$ cat src/rtl/sr_pulse_pkg.sv
// sr_pulse_pkg: shared FSM state type and default timing constants for the SR pulse controller
package sr_pulse_pkg;
   typedef enum logic [1:0] {IDLE, SET_PULSE, RST_PULSE} state_e;
   localparam int DEF_DEBOUNCE_CYCLES = 16;
   localparam int DEF_PULSE_CYCLES = 4;
endpackage

$ cat src/rtl/sr_debounce_ch.sv
// sr_debounce_ch: synchronise, debounce and rise-detect one raw push-button input
module sr_debounce_ch
   import sr_pulse_pkg::*;
#(
   parameter int DEBOUNCE_CYCLES = DEF_DEBOUNCE_CYCLES
) (
   input  logic clk,
   input  logic rst,
   input  logic btn_i,
   output logic press_o
);
   localparam int CW = $clog2(DEBOUNCE_CYCLES + 1);
   logic sync1_q, sync2_q, lvl_q, lvl_d, prev_q;
   logic [CW-1:0] cnt_q, cnt_d;
   // count cycles of disagreement; accept the new level once it has held long enough
   always_comb begin
      lvl_d = lvl_q;
      cnt_d = '0;
      if (sync2_q != lvl_q) begin
         if (cnt_q == CW'(DEBOUNCE_CYCLES - 1)) lvl_d = sync2_q;
         else cnt_d = cnt_q + CW'(1);
      end
   end
   // synchroniser, debounce state and previous level for edge detection
   always_ff @(posedge clk or posedge rst) begin
      if (rst) begin
         sync1_q <= 1'b0;
         sync2_q <= 1'b0;
         cnt_q   <= '0;
         lvl_q   <= 1'b0;
         prev_q  <= 1'b0;
      end else begin
         sync1_q <= btn_i;
         sync2_q <= sync1_q;
         cnt_q   <= cnt_d;
         lvl_q   <= lvl_d;
         prev_q  <= lvl_q;
      end
   end
   assign press_o = lvl_q & ~prev_q;
endmodule

$ cat src/rtl/sr_pulse_ctrl.sv
// sr_pulse_ctrl: turn debounced button presses into exclusive fixed-width active-low S/R pulses
module sr_pulse_ctrl
   import sr_pulse_pkg::*;
#(
   parameter int DEBOUNCE_CYCLES = DEF_DEBOUNCE_CYCLES,
   parameter int PULSE_CYCLES    = DEF_PULSE_CYCLES
) (
   input  logic clk,
   input  logic rst,
   input  logic set_btn,
   input  logic reset_btn,
   output logic S,
   output logic R,
   output logic busy,
   output logic conflict
);
   localparam int PW = $clog2(PULSE_CYCLES + 1);
   logic set_ev, rst_ev;
   state_e state_q, state_d;
   logic [PW-1:0] pcnt_q, pcnt_d;
   logic s_q, s_d, r_q, r_d, busy_q, busy_d, conflict_q, conflict_d;
   sr_debounce_ch #(.DEBOUNCE_CYCLES(DEBOUNCE_CYCLES)) u_set (
      .clk(clk), .rst(rst), .btn_i(set_btn), .press_o(set_ev)
   );
   sr_debounce_ch #(.DEBOUNCE_CYCLES(DEBOUNCE_CYCLES)) u_rst (
      .clk(clk), .rst(rst), .btn_i(reset_btn), .press_o(rst_ev)
   );
   // next state and output values; outputs derive from the next state so they are registered
   always_comb begin
      state_d    = state_q;
      pcnt_d     = '0;
      conflict_d = 1'b0;
      if (state_q == IDLE) begin
         state_d    = (set_ev && !rst_ev) ? SET_PULSE : (rst_ev && !set_ev) ? RST_PULSE : IDLE;
         conflict_d = set_ev && rst_ev;
      end else if (pcnt_q == PW'(PULSE_CYCLES - 1)) state_d = IDLE;
      else pcnt_d = pcnt_q + PW'(1);
      s_d    = state_d != SET_PULSE;
      r_d    = state_d != RST_PULSE;
      busy_d = state_d != IDLE;
   end
   // state, pulse counter and output registers; reset forces the latch inputs idle at once
   always_ff @(posedge clk or posedge rst) begin
      if (rst) begin
         state_q    <= IDLE;
         pcnt_q     <= '0;
         s_q        <= 1'b1;
         r_q        <= 1'b1;
         busy_q     <= 1'b0;
         conflict_q <= 1'b0;
      end else begin
         state_q    <= state_d;
         pcnt_q     <= pcnt_d;
         s_q        <= s_d;
         r_q        <= r_d;
         busy_q     <= busy_d;
         conflict_q <= conflict_d;
      end
   end
   assign S        = s_q;
   assign R        = r_q;
   assign busy     = busy_q;
   assign conflict = conflict_q;
endmodule

$ cat config.mk
export PLATFORM = asap7
export DESIGN_NAME = sr_pulse_ctrl
export DESIGN_NICKNAME = d
export VERILOG_FILES = /design/src/rtl/sr_pulse_pkg.sv /design/src/rtl/sr_debounce_ch.sv /design/src/rtl/sr_pulse_ctrl.sv
export SDC_FILE = /design/constraint.sdc
export NUM_CORES = 1
export LEC_CHECK = 0
export BUFFER_PORTS_ARGS = -buffer_cell BUFx2_ASAP7_75t_R
export CAP_MARGIN = 25
export CORE_ASPECT_RATIO = 1.2
export CORE_MARGIN = 1
export CORE_UTILIZATION = 39
export CORNER = WC
export CTS_CLUSTER_SIZE = 24
export DETAILED_ROUTE_END_ITERATION = 16
export GPL_ROUTABILITY_DRIVEN = 0
export SLEW_MARGIN = 5
export SYNTH_ARGS = -nofsm -noshare
export SYNTH_HDL_FRONTEND = slang
export SYNTH_SLANG_ARGS = --single-unit
$ cat constraint.sdc
# times in ps, capacitances in fF
create_clock -name clk -period 260 [get_ports clk]
set_input_delay 39 -clock clk [delete_from_list [all_inputs] [get_ports clk]]
set_output_delay 39 -clock clk [all_outputs]
set_load 1 [all_outputs]
Yosys cells after proc, flatten, opt, wreduce, memory -nomap -nowiden

Cells that the tools add are included.

Register bits: 27
Bits of input ports: 4
Output and inout port bits: 4
Word-level logic and storage cells: 50

$add $sub $neg: 3
Equality and inequality tests: 7
Mux-type cells: 11
Bitwise gates (word level): 4
Reductions and logical operators: 9

Operators by type and width:

| kind                                                   | count |
|---|---|
| 2-to-1 mux 5 bit                                       | 4 |
| adder 5 x 1 -> 5 bit (second input constant)           | 2 |
| == test 5 x 4 -> 1 bit (second input constant)         | 2 |
| 2-to-1 mux 2 bit                                       | 4 |
| 2-to-1 mux 3 bit                                       | 2 |
| AND reduction 2 bit                                    | 2 |
| adder 3 x 1 -> 3 bit (second input constant)           | 1 |
| == test 3 x 2 -> 1 bit (second input constant)         | 1 |
| logical AND 1 bit                                      | 3 |
| bitwise AND 1 bit                                      | 2 |
| logical NOT 1 bit                                      | 2 |
| logical NOT 2 bit                                      | 1 |
| inequality test 1 bit                                  | 2 |
| inequality test 2 x 1 -> 1 bit (second input constant) | 1 |
| inequality test 2 bit (second input constant)          | 1 |
| inverter 1 bit                                         | 2 |
| nonzero test 2 bit                                     | 1 |
| 2-to-1 mux 1 bit                                       | 1 |

Longest topological paths before layout

Gate-level depths: netlist of run 1.

Depth after elaboration: 8
Gate-level depth with buffers: 4
Depth with buffers taken out: 4

Modules after synthesis

From an unflattened synthesis of run 1, not the netlist that was laid out.

Cell total of the unflattened synthesis: 95
Area, all modules: 16.315 um^2

By module, submodules not included:

| module         | instances | cells each | area each (um^2) |
|---|---|---|---|
| sr_debounce_ch | 2         | 29         | 5.176 |
| sr_pulse_ctrl  | 1         | 37         | 5.963 |

Worst setup path before layout of run 1

No wires, ideal clock.

Path type: reg2reg
From: register u_set.cnt_q[0]
To: register u_set.lvl_q
Setup time: 37.3 ps
Arrival time: 249.4 ps
Slack: -26.7 ps
Stages on the path, launching flop included: 5
Path buffers: 0
Clock period less this slack: 286.7 ps
Path through: DFFASRHQNx1 OR4x1 NOR2x1 NOR2x1 AOI21x1

Cells in the longest elaborated chain, start to end: 2

RTL lines:

| item                                 | RTL line             | source |
|---|---|---|
| start, declared                      | sr_debounce_ch.sv:14 | `logic [CW-1:0] cnt_q, cnt_d;` |
| start signal, assigned               | sr_debounce_ch.sv:35 | `cnt_q <= cnt_d;` |
| == test 5 x 4 -> 1 bit               | sr_debounce_ch.sv:20 | `if (cnt_q == CW'(DEBOUNCE_CYCLES - 1)) lvl_d = sync2_q;` |
| AND reduction 2 bit (no source line) | --                   |  |
| end signal, assigned                 | sr_debounce_ch.sv:36 | `lvl_q <= lvl_d;` |
| end, declared                        | sr_debounce_ch.sv:13 | `logic sync1_q, sync2_q, lvl_q, lvl_d, prev_q;` |

No other way between the ends.
A chain may end at the register's enable or synchronous reset.

Worst setup path after layout of run 1

From: register u_set.lvl_q
To: register busy_q, in the netlist busy

Cells in the longest elaborated chain, start to end: 7
Elaborated cells between the ends (all ways): 8
Classes of those cells: mux: 3; bitwise: 1; reduce/logical: 4

RTL lines:

| item                 | RTL line             | source |
|---|---|---|
| bitwise AND 1 bit *  | sr_debounce_ch.sv:40 | `assign press_o = lvl_q & ~prev_q;` |
| logical NOT 1 bit    | sr_pulse_ctrl.sv:34  | `state_d = (set_ev && !rst_ev) ? SET_PULSE : (rst_ev && !set_ev) ? RST_PULSE : IDLE;` |
| logical AND 1 bit    | sr_pulse_ctrl.sv:34  |  |
| 2-to-1 mux 2 bit     | sr_pulse_ctrl.sv:34  |  |
| 2-to-1 mux 2 bit *   | sr_pulse_ctrl.sv:34  |  |
| 2-to-1 mux 2 bit *   | sr_pulse_ctrl.sv:33  | `if (state_q == IDLE) begin` |
| nonzero test 2 bit * | sr_pulse_ctrl.sv:40  | `busy_d = state_d != IDLE;` |
| via busy_d           | sr_pulse_ctrl.sv:21  | `logic s_q, s_d, r_q, r_d, busy_q, busy_d, conflict_q, conflict_d;` |
| end signal, assigned | sr_pulse_ctrl.sv:56  | `busy_q <= busy_d;` |
| end, declared        | sr_pulse_ctrl.sv:21  |  |

Mark *: on every way through the listed nets, which the timed path passes. The rest lies on a longest branch.

==> summary.md, run 1 <==
| Metric | Value |
|---|---|
| Peak supply drop | `3.585 mV` |
| Clk_skew | `9.631 ps` |
| Cell breakdown of the critical path | `INVx3 -> OA211x2 -> OR3x1 -> OA21x2` |
| Critical path launch point type | `register` |
| Final nets | `between 150 and 200` |
| Dpl cells | `slightly below 200` |
| Average instance area after synthesis | `0.1771 sq um` |
| Synthesized-area fraction occupied by adder cells | `0` |
| Post-synthesis instance area | `between 15 and 20 sq um` |
| Area used by multi-input combinational logic | `~5.0 sq um` |
| Final count of pins violating max slew | `0` |
| CP max stage delay | `roughly 130 ps` |
| Total power divided by cell area | `about 6400 nW/um^2` |
| Hold Crit Endpoint | `u_set.sync1_q$_DFF_PP0_` |
| Number of max-cap violations | `0` |
| Reg2reg end | `busy$_DFF_PP0_` |
| Xor/xnor cell area share of the yosys netlist | `0.05032` |
| DRC violation count after routing | `0` |
| Starting utilization of the core area | `0.4086` |
| RSZ-0062 raised after global routing | `true` |
| Via count | `roughly 1.0k` |
| Reg2reg start | `u_set.lvl_q$_DFFE_PP0P_` |
| Standard cell core area | `about 39 sq um` |
| Full die area | `slightly above 70 sq um` |
| Core occupancy in the finished layout | `0.5865` |
| Number of instances on the worst hold path | `3` |
| Crit end category | `register` |
| Max Freq | `approximately 3600 MHz` |
| Dominant combinational cell family by area after synthesis | `simple AND/OR/NAND/NOR gates` |
| Clock latency at the later pin of the worst-skew pair | `around 75 ps` |
| Clock sink count | `27` |
| Fraction of power consumed by sequential logic | `0.475` |
| Switching power | `between 40 and 50 uW` |
| Count of cell types in the netlist | `18` |
| Number of ports placed on the die boundary | `8` |
| Final Hold Fails | `0` |
| Clock tree root driver cell | `BUFx2` |
| Violations in the final reports | `negative setup slack` |
| Hold wc startpoint | `set_btn` |
| Transition at the pin with the smallest max-transition slack | `just over 90 ps` |
| Warning count from the yosys run | `1` |
| Flop2flop setup slack | `-21 ps` |
| Final worst path period share | `1.082` |
| Detail-routed via count per cell | `4.659` |
| Static leakage power | `~0.24 uW` |
| Share of the yosys chip area belonging to registers | `0.6423` |
| Total CTS buffers | `3` |
| Arrival time of data at the critical path endpoint | `330 ps` |
| First-iteration detailed-routing DRC count | `20` |
| Setup WS pre-CTS | `-20.27 ps` |
| Count of TritonRoute iterations in the first routing pass | `2` |
| Simple-gate portion of the synthesized area | `0.1784` |
| Clock slew at the register clock pins of the worst setup and hold paths | `about 70 ps` |
| Result of the run | `complete, but fails checks` |
| Number of antenna cells inserted | `0` |
| ANT nets after route | `0` |
| Number of global-route vias before repair | `between 1k and 1.5k` |
| Setup slack of the critical path after layout | `-21.21 ps` |
| Combinational share of power | `0.185` |
| Highest-delay cell along the critical path | `DFFASRHQNx1` |
| Worst Path Required | `between 300 and 400 ps` |
| Critical path type | `register to register` |
| Number of inserted filler cells in the final layout | `approximately 200` |
| Fraction of the mapped netlist area in compound gates | `0.08692` |
| Average wire length per cell after detail routing | `between 1 and 1.5 microns` |
| Cell Rows | `25` |
| Post-synthesis sequential element count | `27` |
| All-Layer GR Usage | `0.04666` |
| Hold WS | `~5.3 ps` |
| Chip height | `around 9 microns` |
| Count of endpoints failing setup in the final report | `12` |
| Global-route wire length before repair | `about 420 microns` |
| Post-synthesis cell count | `90` |
| Number of I/O port buffers | `7` |
| Largest fanout on the critical path | `3` |
| Switching fraction of total power | `0.2865` |
| Max_slew headroom | `0.7155` |
| Total grt overflow | `0` |
| Horizontal extent of the die | `about 8 microns` |
| CTS tree | `done` |
| P&R area growth vs syn | `43.55%` |
| Number of buffers on the longest clock path | `2` |
| Cell Int Power | `just over 100 uW` |
| Min-delay worst type | `input port to register` |
| Total Negative Setup Slacks | `-164.6 ps` |
| Sequential cell area | `10.24 sq um` |
| Estimated wirelength of the detail-placed design | `179.6 microns` |
| Fraction of power consumed by the clock network | `0.340` |
| Final cell count without fillers | `approximately 220` |
| Sum of routed wire length over all layers | `approximately 240 microns` |
| Depth of the worst register-to-register path | `4` |
| Final critical path time including I/O delays and setup | `between 200 and 300 ps` |
| Maximum number of pins on one net before global-route repair | `18` |
| Number of levels in the clock H-tree | `1` |
| Proportion of layout cells with a drive suffix above 1 | `0.4072` |
critical path, delay by kind of cell, from the launching register on:
family | cells | cell delay, ps
compound gates | 2 | 78
simple gates | 1 | 28
buf+inv | 1 | 21
flops | 1 | 127
worst max path at each step:
stage / endpoint / cells after the start / slack, ps / start
5_1_grt: u_rst.cnt_q[3]$_DFF_PP0_ / 4 / -29 / u_rst.cnt_q[1]$_DFF_PP0_
6_report: busy$_DFF_PP0_ / 4 / -21 / u_set.lvl_q$_DFFE_PP0P_
3_3_place_gp: u_rst.cnt_q[3]$_DFF_PP0_ / 4 / -16 / u_rst.cnt_q[1]$_DFF_PP0_
4_1_cts: u_rst.cnt_q[3]$_DFF_PP0_ / 4 / -23 / u_rst.cnt_q[0]$_DFF_PP0_
2_1_floorplan: u_set.lvl_q$_DFFE_PP0P_ / 4 / -27 / u_set.cnt_q[0]$_DFF_PP0_
3_5_place_dp: u_rst.cnt_q[3]$_DFF_PP0_ / 4 / -20 / u_rst.cnt_q[1]$_DFF_PP0_
final cells by class:
type | instances | share of cell area
flip-flops and latches | 27 | 0.4474
well taps | 50 | 0.06373
repair buffers | 47 | 0.1714
tie cells | 27 | 0.05163
clock buffers | 4 | 0.01848
inverters | 13 | 0.02741
multi-input cells | 49 | 0.2199
per-layer routing:
| layer | wire length [microns] | part of all wire | global-route usage | vias up |
|---|---|---|---|---|
| M1 | - | - | - | 414 |
| M2 | 89 | 0.37 | 0.09387 | 564 |
| M3 | 133 | 0.56 | 0.1063 | 30 |
| M4 | 12 | 0.050 | 0.01332 | 3 |
| M5 | 2 | 0.0084 | 0.01112 | 0 |
| M6 | 0 | 0 | 0 | 0 |
| M7 | 0 | 0 | 0 | - |
cell usage in the layout (no fill, tap or decap):
master,instances
AO21x1,4
AOI21x1,4
BUFx3,14
AND3x1,6
OA21x2,1
NAND2x1,6
BUFx2,32
AND5x1,1
NOR2x1,5
AND2x2,7
BUFx6f,4
OAI21x1,2
OR4x1,2
OR3x1,3
NOR3x1,1
DFFASRHQNx1,27
INVx1,11
OA211x2,2
INVx3,2
TIEHIx1,27
BUFx10,1
XOR2x2,5
power groups by stage:
stage,combinational (uW),sequential (uW),clock (uW)
after floorplan,13.1,71.9,0
after global placement,21.1,71.2,0
after detailed placement,21.4,71.4,0
after CTS,25.6,69.2,51.2
after global routing,28.5,69.3,52.5
final,26.9,69.0,49.5
synthesized netlist by cell type:
cell | number | area (sq um)
OAI21x1 | 2 | 0.2333
OA21x2 | 1 | 0.1021
AND5x1 | 1 | 0.1166
AND3x1 | 6 | 0.5249
NOR3x1 | 1 | 0.1604
OR4x1 | 2 | 0.2041
INVx1 | 11 | 0.4811
AO21x1 | 4 | 0.3499
NAND2x1 | 6 | 0.5249
INVx3 | 2 | 0.1458
OR3x1 | 3 | 0.2624
OA211x2 | 2 | 0.2333
AOI21x1 | 4 | 0.4666
AND2x2 | 7 | 0.6124
TIEHIx1 | 1 | 0.04374
DFFASRHQNx1 | 27 | 10.24
XOR2x2 | 5 | 0.8019
NOR2x1 | 5 | 0.4374
flip-flops by register name (all words and copies together), names as in the netlist, 2 cells and up:
register and count:
pcnt_q 3, state_q 2, u_rst.cnt_q 5, u_set.cnt_q 5
stage by stage:
step / area [sq um] / total power, uW
floorplan: 17.07 / 85.03
global placement: 20.75 / 92.29
detailed placement: 20.75 / 92.73
CTS: 22.50 / 146.0
global route: 22.88 / 150.3
finish: 22.88 / 145.4
cell families (layout without fill, tap and decap cells):
family	count (synthesis)	count (layout)
AO/OA/AOI/OAI	13	13
flip-flops	27	27
other	1	27
XOR/XNOR	5	5
AND/OR/NAND/NOR	31	31
buffers and inverters	13	64
timing repair:
| action | 4_1_cts | 5_1_grt |
|---|---|---|
| hold endpoints to repair | 6 | 0 |
| hold buffers | 7 | 0 |
| gates resized for setup | 8 | 6 |
| endpoints found under the setup margin | 16 | 22 |
| setup buffers | 8 | 3 |
| pin swaps | 8 | 6 |
(Power assumes the default switching activity.)
==> inputs of run 2 (changes only) <==
--- a/config.mk
+++ b/config.mk
@@ -9,11 +9,12 @@
 export CAP_MARGIN = 25
 export CORE_ASPECT_RATIO = 1.2
 export CORE_MARGIN = 1
-export CORE_UTILIZATION = 39
+export CORE_UTILIZATION = 52
 export CORNER = WC
 export CTS_CLUSTER_SIZE = 24
 export DETAILED_ROUTE_END_ITERATION = 16
 export GPL_ROUTABILITY_DRIVEN = 0
+export PLACE_DENSITY = 0.75
 export SLEW_MARGIN = 5
 export SYNTH_ARGS = -nofsm -noshare
 export SYNTH_HDL_FRONTEND = slang
==> summary.md, run 2 (synthesis results as in run 1) <==
| Metric | Value |
|---|---|
| Switching power | `40.01 uW (-4.0%)` |
| Clock slew at the register clock pins of the worst setup and hold paths | `65 ps (-6 ps)` |
| Total power divided by cell area | `6047 nW/um^2 (-4.9%)` |
| Core occupancy in the finished layout | `0.7307 (+0.1442)` |
| Final Hold Fails | `0 (unchanged)` |
| Final count of pins violating max slew | `0 (unchanged)` |
| Max Freq | `3588 MHz (+0.91%)` |
| Number of I/O port buffers | `7 (unchanged)` |
| Sum of routed wire length over all layers | `223 microns (-6.3%)` |
| Area used by multi-input combinational logic | `5.030 sq um (unchanged)` |
| Global-route wire length before repair | `404 microns (-4.0%)` |
| Number of ports placed on the die boundary | `8 (unchanged)` |
| First-iteration detailed-routing DRC count | `7 (-65%)` |
| Count of endpoints failing setup in the final report | `10 (-2)` |
| Switching fraction of total power | `0.3036 (+0.01708)` |
| Average wire length per cell after detail routing | `1.099 microns (+0.16%)` |
| Transition at the pin with the smallest max-transition slack | `110.1 ps (+19.04 ps)` |
| Cell Rows | `22 (-12%)` |
| RSZ-0062 raised after global routing | `true` |
| Via count | `979 (-3.2%)` |
| Clk_skew | `7.469 ps (-2.162 ps)` |
| Final worst path period share | `1.072 (-0.009780)` |
| Min-delay worst type | `input port to async pin` |
| Number of antenna cells inserted | `0 (unchanged)` |
| Detail-routed via count per cell | `4.823 (+3.5%)` |
| Estimated wirelength of the detail-placed design | `171.3 microns (-4.6%)` |
| Result of the run | `complete, but fails checks` |
| P&R area growth vs syn | `36.78%` |
| All-Layer GR Usage | `0.05527 (+0.008602)` |
| Standard cell core area | `29.83 sq um (-24%)` |
| Worst Path Required | `315 ps (+7 ps)` |
| Placed instance area | `20.38 sq um (-1.8%)` |
| Critical path launch point type | `register` |
| Number of max-cap violations | `0 (unchanged)` |
| Number of buffers on the longest clock path | `2 (unchanged)` |
| Largest fanout on the critical path | `3 (unchanged)` |
| Number of inserted filler cells in the final layout | `154 (-23%)` |
| Total grt overflow | `0 (unchanged)` |
| DRC violation count after routing | `0 (unchanged)` |
| Proportion of layout cells with a drive suffix above 1 | `0.3774 (-0.02983)` |
| Hold WS | `19.90 ps (+14.57 ps)` |
| Peak supply drop | `4.360 mV (+22%)` |
| Final nets | `164 (-4.7%)` |
| Setup slack of the critical path after layout | `-18.67 ps (+2.543 ps)` |
| Fraction of power consumed by the clock network | `0.293 (-0.047)` |
| Clock tree root driver cell | `BUFx2` |
| Full die area | `56.88 sq um (-19%)` |
| Number of global-route vias before repair | `999 (-2.1%)` |
| Critical path type | `register to register` |
| Fraction of power consumed by sequential logic | `0.523 (+0.048)` |
| Clock latency at the later pin of the worst-skew pair | `74 ps (about the same)` |
| Starting utilization of the core area | `0.5342 (+0.1256)` |
| Max_slew headroom | `0.6560 (-0.05951)` |
| Summed area of non-filler cells in the final layout | `21.80 sq um (-4.7%)` |
| Horizontal extent of the die | `7.053 microns (-10%)` |
| Combinational share of power | `0.184 (about the same)` |
| Number of levels in the clock H-tree | `1 (unchanged)` |
| Most common cell after layout, fill and taps aside | `BUFx2` |
| Clock sink count | `27 (unchanged)` |
| ANT nets after route | `0 (unchanged)` |
| CTS tree | `done` |
| Violations in the final reports | `negative setup slack` |
| Cell Int Power | `91.57 uW (-12%)` |
| Maximum number of pins on one net before global-route repair | `17 (-1)` |
| Static leakage power | `0.2200 uW (-9.4%)` |
| Total CTS buffers | `3 (unchanged)` |
| Chip height | `8.064 microns (-10%)` |
| Top library cells by usage in the layout, fill and taps aside | `BUFx2, DFFASRHQNx1, TIEHIx1, INVx1, BUFx3` |
| Sequential cell area | `10.24 sq um (unchanged)` |
| Crit end category | `register` |
| Arrival time of data at the critical path endpoint | `334 ps (+4 ps)` |
| Count of TritonRoute iterations in the first routing pass | `2 (unchanged)` |
| Final critical path time including I/O delays and setup | `278.7 ps (-2.543 ps)` |
| Leading registers by flop count | `u_rst.cnt_q x5, u_set.cnt_q x5, pcnt_q x3` |
## run 2: final cells by class
| cell class | count | area share |
|---|---|---|
| Sequential cell | 27 | 0.4696 |
| Multi-Input combinational cell | 49 | 0.2308 |
| Timing Repair Buffer | 39 | 0.1445 |
| Tap cell | 44 | 0.05886 |
| Tie cell | 27 | 0.05418 |
| Inverter | 13 | 0.02876 |
| Clock buffer | 4 | 0.01338 |
## run 2: power groups by stage
stage          Combinational [uW]  Sequential, uW  Clock [uW]
3_5_place_dp                 19.8            71.5           0
6_report                     24.3            68.9        38.6
5_1_grt                      25.5            69.2        42.3
3_3_place_gp                 19.4            71.3           0
2_1_floorplan                13.1            71.9           0
4_1_cts                      23.6            69.0        39.3
## run 2: worst paths after layout
path / to / from / slack (ps) / cells after the start
worst min register to register: u_set.sync2_q$_DFF_PP0_ / u_set.sync1_q$_DFF_PP0_ / 69 / 1
max in group asynchronous: R$_DFF_PP1_ / rst / 158 / 4
worst min-delay path: u_set.cnt_q[4]$_DFF_PP0_ / rst / 20 / 4
min in group clk: u_set.sync1_q$_DFF_PP0_ / set_btn / 31 / 4
worst max-delay path: u_rst.cnt_q[3]$_DFF_PP0_ / u_rst.cnt_q[0]$_DFF_PP0_ / -19 / 4
worst max register to register: u_rst.cnt_q[3]$_DFF_PP0_ / u_rst.cnt_q[0]$_DFF_PP0_ / -19 / 4
## run 2: stage by stage
step	setup slack (ps)	power (uW)	std cells	TNS, ps
2_1_floorplan	-26.71	85.03	116	-65.82
3_3_place_gp	-17.27	90.75	187	-58.50
3_5_place_dp	-22.37	91.24	187	-83.05
4_1_cts	-19.92	131.9	200	-117.5
5_1_grt	-30.18	137.1	203	-263.3
6_report	-18.67	131.8	203	-132.1
## run 2: repair_timing
action | in CTS | in global routing
gates resized for setup | 3 | 5
setup buffers | 4 | 1
setup endpoints to repair | 12 | 17
pin swaps | 4 | 4
hold buffers | 5 | 2
hold endpoints to repair | 13 | 2
## run 2: critical path, cell delays in order, from the launching register on
cell and delay (ps):
DFFASRHQNx1 114, BUFx3 41, OR3x1 49, NAND2x1 20, AND3x1 37
## run 2: layer usage
layer | global-route usage | up-vias | routed length (microns)
M7 | 0 | - | 0
M6 | 0 | 0 | 0
M5 | 0.02746 | 0 | 8
M4 | 0.01543 | 5 | 15
M3 | 0.1161 | 37 | 124
M2 | 0.1114 | 539 | 75
M1 | - | 398 | -
==> inputs of run 3 (changes only) <==
--- a/config.mk
+++ b/config.mk
@@ -5,16 +5,16 @@
 export SDC_FILE = /design/constraint.sdc
 export NUM_CORES = 1
 export LEC_CHECK = 0
-export BUFFER_PORTS_ARGS = -buffer_cell BUFx2_ASAP7_75t_R
-export CAP_MARGIN = 25
+export CAP_MARGIN = 30
 export CORE_ASPECT_RATIO = 1.2
 export CORE_MARGIN = 1
-export CORE_UTILIZATION = 52
+export CORE_UTILIZATION = 54
 export CORNER = WC
 export CTS_CLUSTER_SIZE = 24
 export DETAILED_ROUTE_END_ITERATION = 16
+export DONT_BUFFER_PORTS = 1
 export GPL_ROUTABILITY_DRIVEN = 0
-export PLACE_DENSITY = 0.75
+export PLACE_DENSITY = 0.74
 export SLEW_MARGIN = 5
 export SYNTH_ARGS = -nofsm -noshare
 export SYNTH_HDL_FRONTEND = slang
==> summary.md, run 3 (synthesis results as in run 1) <==
| Metric | Value |
|---|---|
| Final worst path period share | `1.096 (+0.02398)` |
| Clock slew at the register clock pins of the worst setup and hold paths | `68 ps (+4 ps)` |
| Dpl cells | `177 (-5.3%)` |
| Peak supply drop | `4.356 mV (about the same)` |
| P&R area growth vs syn | `39.07%` |
| Clock tree root driver cell | `BUFx2` |
| Number of buffers on the longest clock path | `2 (unchanged)` |
| Critical path type | `register to register` |
| Worst Path Required | `310 ps (-5 ps)` |
| Max Freq | `3510 MHz (-2.2%)` |
| Result of the run | `complete, but fails checks` |
| Number of I/O port buffers | `0 (-7)` |
| Number of ports placed on the die boundary | `8 (unchanged)` |
| Number of inserted filler cells in the final layout | `115 (-25%)` |
| Count of endpoints failing setup in the final report | `10 (unchanged)` |
| Detail-routed via count per cell | `5.307 (+10%)` |
| Area used by multi-input combinational logic | `5.030 sq um (unchanged)` |
| Max_slew headroom | `0.7169 (+0.06095)` |
| Full die area | `55.33 sq um (-2.7%)` |
| Final nets | `168 (+2.4%)` |
| Clock sink count | `27 (unchanged)` |
| Final cell count without fillers | `205 (+0.99%)` |
| RSZ-0062 raised after global routing | `true` |
| Sum of routed wire length over all layers | `260 microns (+17%)` |
| WL M2 | `79 microns (+5.3%)` |
| Sequential cell area | `10.24 sq um (unchanged)` |
| Count of TritonRoute iterations in the first routing pass | `3 (+1)` |
| Proportion of layout cells with a drive suffix above 1 | `0.3926 (+0.01528)` |
| Horizontal extent of the die | `6.959 microns (-1.3%)` |
| Cell Rows | `21 (-4.5%)` |
| Violations in the final reports | `negative setup slack` |
| Placed instance area | `19.79 sq um (-2.9%)` |
| Number of levels in the clock H-tree | `1 (unchanged)` |
| Largest fanout on the critical path | `2 (-1)` |
| Via count | `1088 (+11%)` |
| Maximum number of pins on one net before global-route repair | `16 (-1)` |
| Setup slack of the critical path after layout | `-24.91 ps (-6.234 ps)` |
| Estimated wirelength of the detail-placed design | `176.5 microns (+3.0%)` |
| Total grt overflow | `0 (unchanged)` |
| Leading registers by flop count | `u_rst.cnt_q x5, u_set.cnt_q x5, pcnt_q x3` |
| Final count of pins violating max slew | `0 (unchanged)` |
| Total Negative Setup Slacks | `-165.5 ps (-33.45 ps)` |
| Top library cells by usage in the layout, fill and taps aside | `BUFx2, DFFASRHQNx1, TIEHIx1, INVx1, AND2x2` |
| First-iteration detailed-routing DRC count | `25 (+18)` |
| Min-delay worst type | `input port to async pin` |
| Chip height | `7.951 microns (-1.4%)` |
| Routed length on M3 | `152 microns (+23%)` |
| Number of max-cap violations | `0 (unchanged)` |
| Global-route wire length before repair | `412 microns (+2.0%)` |
| Crit end category | `register` |
| Transition at the pin with the smallest max-transition slack | `90.58 ps (-19.50 ps)` |
| Final Hold Fails | `0 (unchanged)` |
| ANT nets after route | `0 (unchanged)` |
| Number of global-route vias before repair | `1010 (+1.1%)` |
| Total power divided by cell area | `6532 nW/um^2 (+8.0%)` |
| All-Layer GR Usage | `0.05768 (+0.002411)` |
| Summed area of non-filler cells in the final layout | `22.16 sq um (+1.7%)` |
| Number of antenna cells inserted | `0 (unchanged)` |
| Critical path launch point type | `register` |
| Static leakage power | `0.2216 uW (+0.70%)` |
| Clock latency at the later pin of the worst-skew pair | `76 ps (+2 ps)` |
| CTS tree | `done` |
| Clk_skew | `8.677 ps (+1.208 ps)` |
| DRC violation count after routing | `0 (unchanged)` |
| Average wire length per cell after detail routing | `1.268 microns (+15%)` |
| Standard cell core area | `27.86 sq um (-6.6%)` |
| Arrival time of data at the critical path endpoint | `335 ps (about the same)` |
| Final critical path time including I/O delays and setup | `284.9 ps (+6.234 ps)` |
| Starting utilization of the core area | `0.5720 (+0.03775)` |
| Most common cell after layout, fill and taps aside | `BUFx2` |
| Total CTS buffers | `3 (unchanged)` |
| Length of routed M4 wiring | `24 microns (+60%)` |
## run 3: worst max-delay path: stages (launching register included)
cell and delay, ps:
DFFASRHQNx1 113, BUFx3 39, OR3x1 49, NAND2x1 19
AND3x1 38
## run 3: routing by layer
layer,global-route usage,part of all wire
M2,0.1137,0.30
M3,0.1323,0.58
M4,0.01776,0.092
M5,0.01676,0.012
M6,0,0
M7,0,0
## run 3: timing repair
action	CTS	global route
resized for setup	0	7
hold endpoints to repair	8	2
setup endpoints to repair	8	14
pin swaps	2	7
setup buffers	7	7
cloned	0	0
hold buffers	9	2
## run 3: layout make-up
type                            instances  share of cell area
Clock buffer                            4             0.01908
Inverter                               13             0.02829
Multi-Input combinational cell         49              0.2270
Sequential cell                        27              0.4618
Tap cell                               42             0.05526
Tie cell                               27             0.05329
Timing Repair Buffer                   43              0.1553
## run 3: path summary, 6_finish.rpt
check                                         startpoint                  endpoint  slack, ps  cells after the start
worst max-delay path            u_set.cnt_q[2]$_DFF_PP0_  u_set.cnt_q[3]$_DFF_PP0_        -25                      4
worst min-delay path                                 rst   u_set.lvl_q$_DFFE_PP0P_         18                      4
worst max register to register  u_set.cnt_q[2]$_DFF_PP0_  u_set.cnt_q[3]$_DFF_PP0_        -25                      4
worst min register to register   u_rst.sync1_q$_DFF_PP0_   u_rst.sync2_q$_DFF_PP0_         66                      1
max in group asynchronous                            rst               R$_DFF_PP1_        188                      4
min in group clk                                 set_btn   u_set.sync1_q$_DFF_PP0_         28                      4
## run 3: metrics by stage
step,utilization,power (uW),setup WS (ps),hold slack (ps)
3_3_place_gp,0.7101,90.32,-16.45,20.19
3_5_place_dp,0.7101,90.56,-20.31,20.20
2_1_floorplan,-,85.03,-26.71,20.14
6_report,0.7954,144.8,-24.91,17.65
4_1_cts,0.7677,141.2,-19.85,2.013
5_1_grt,0.7954,148.9,-31.38,14.64
## run 3: where the power goes
part / switching (uW) / leakage [uW] / internal, uW / total [uW]
registers: 2.64 / 0.0556 / 66.3 / 69.0
logic: 11.8 / 0.159 / 14.3 / 26.3
clock network: 27.5 / 0.00707 / 22.0 / 49.5
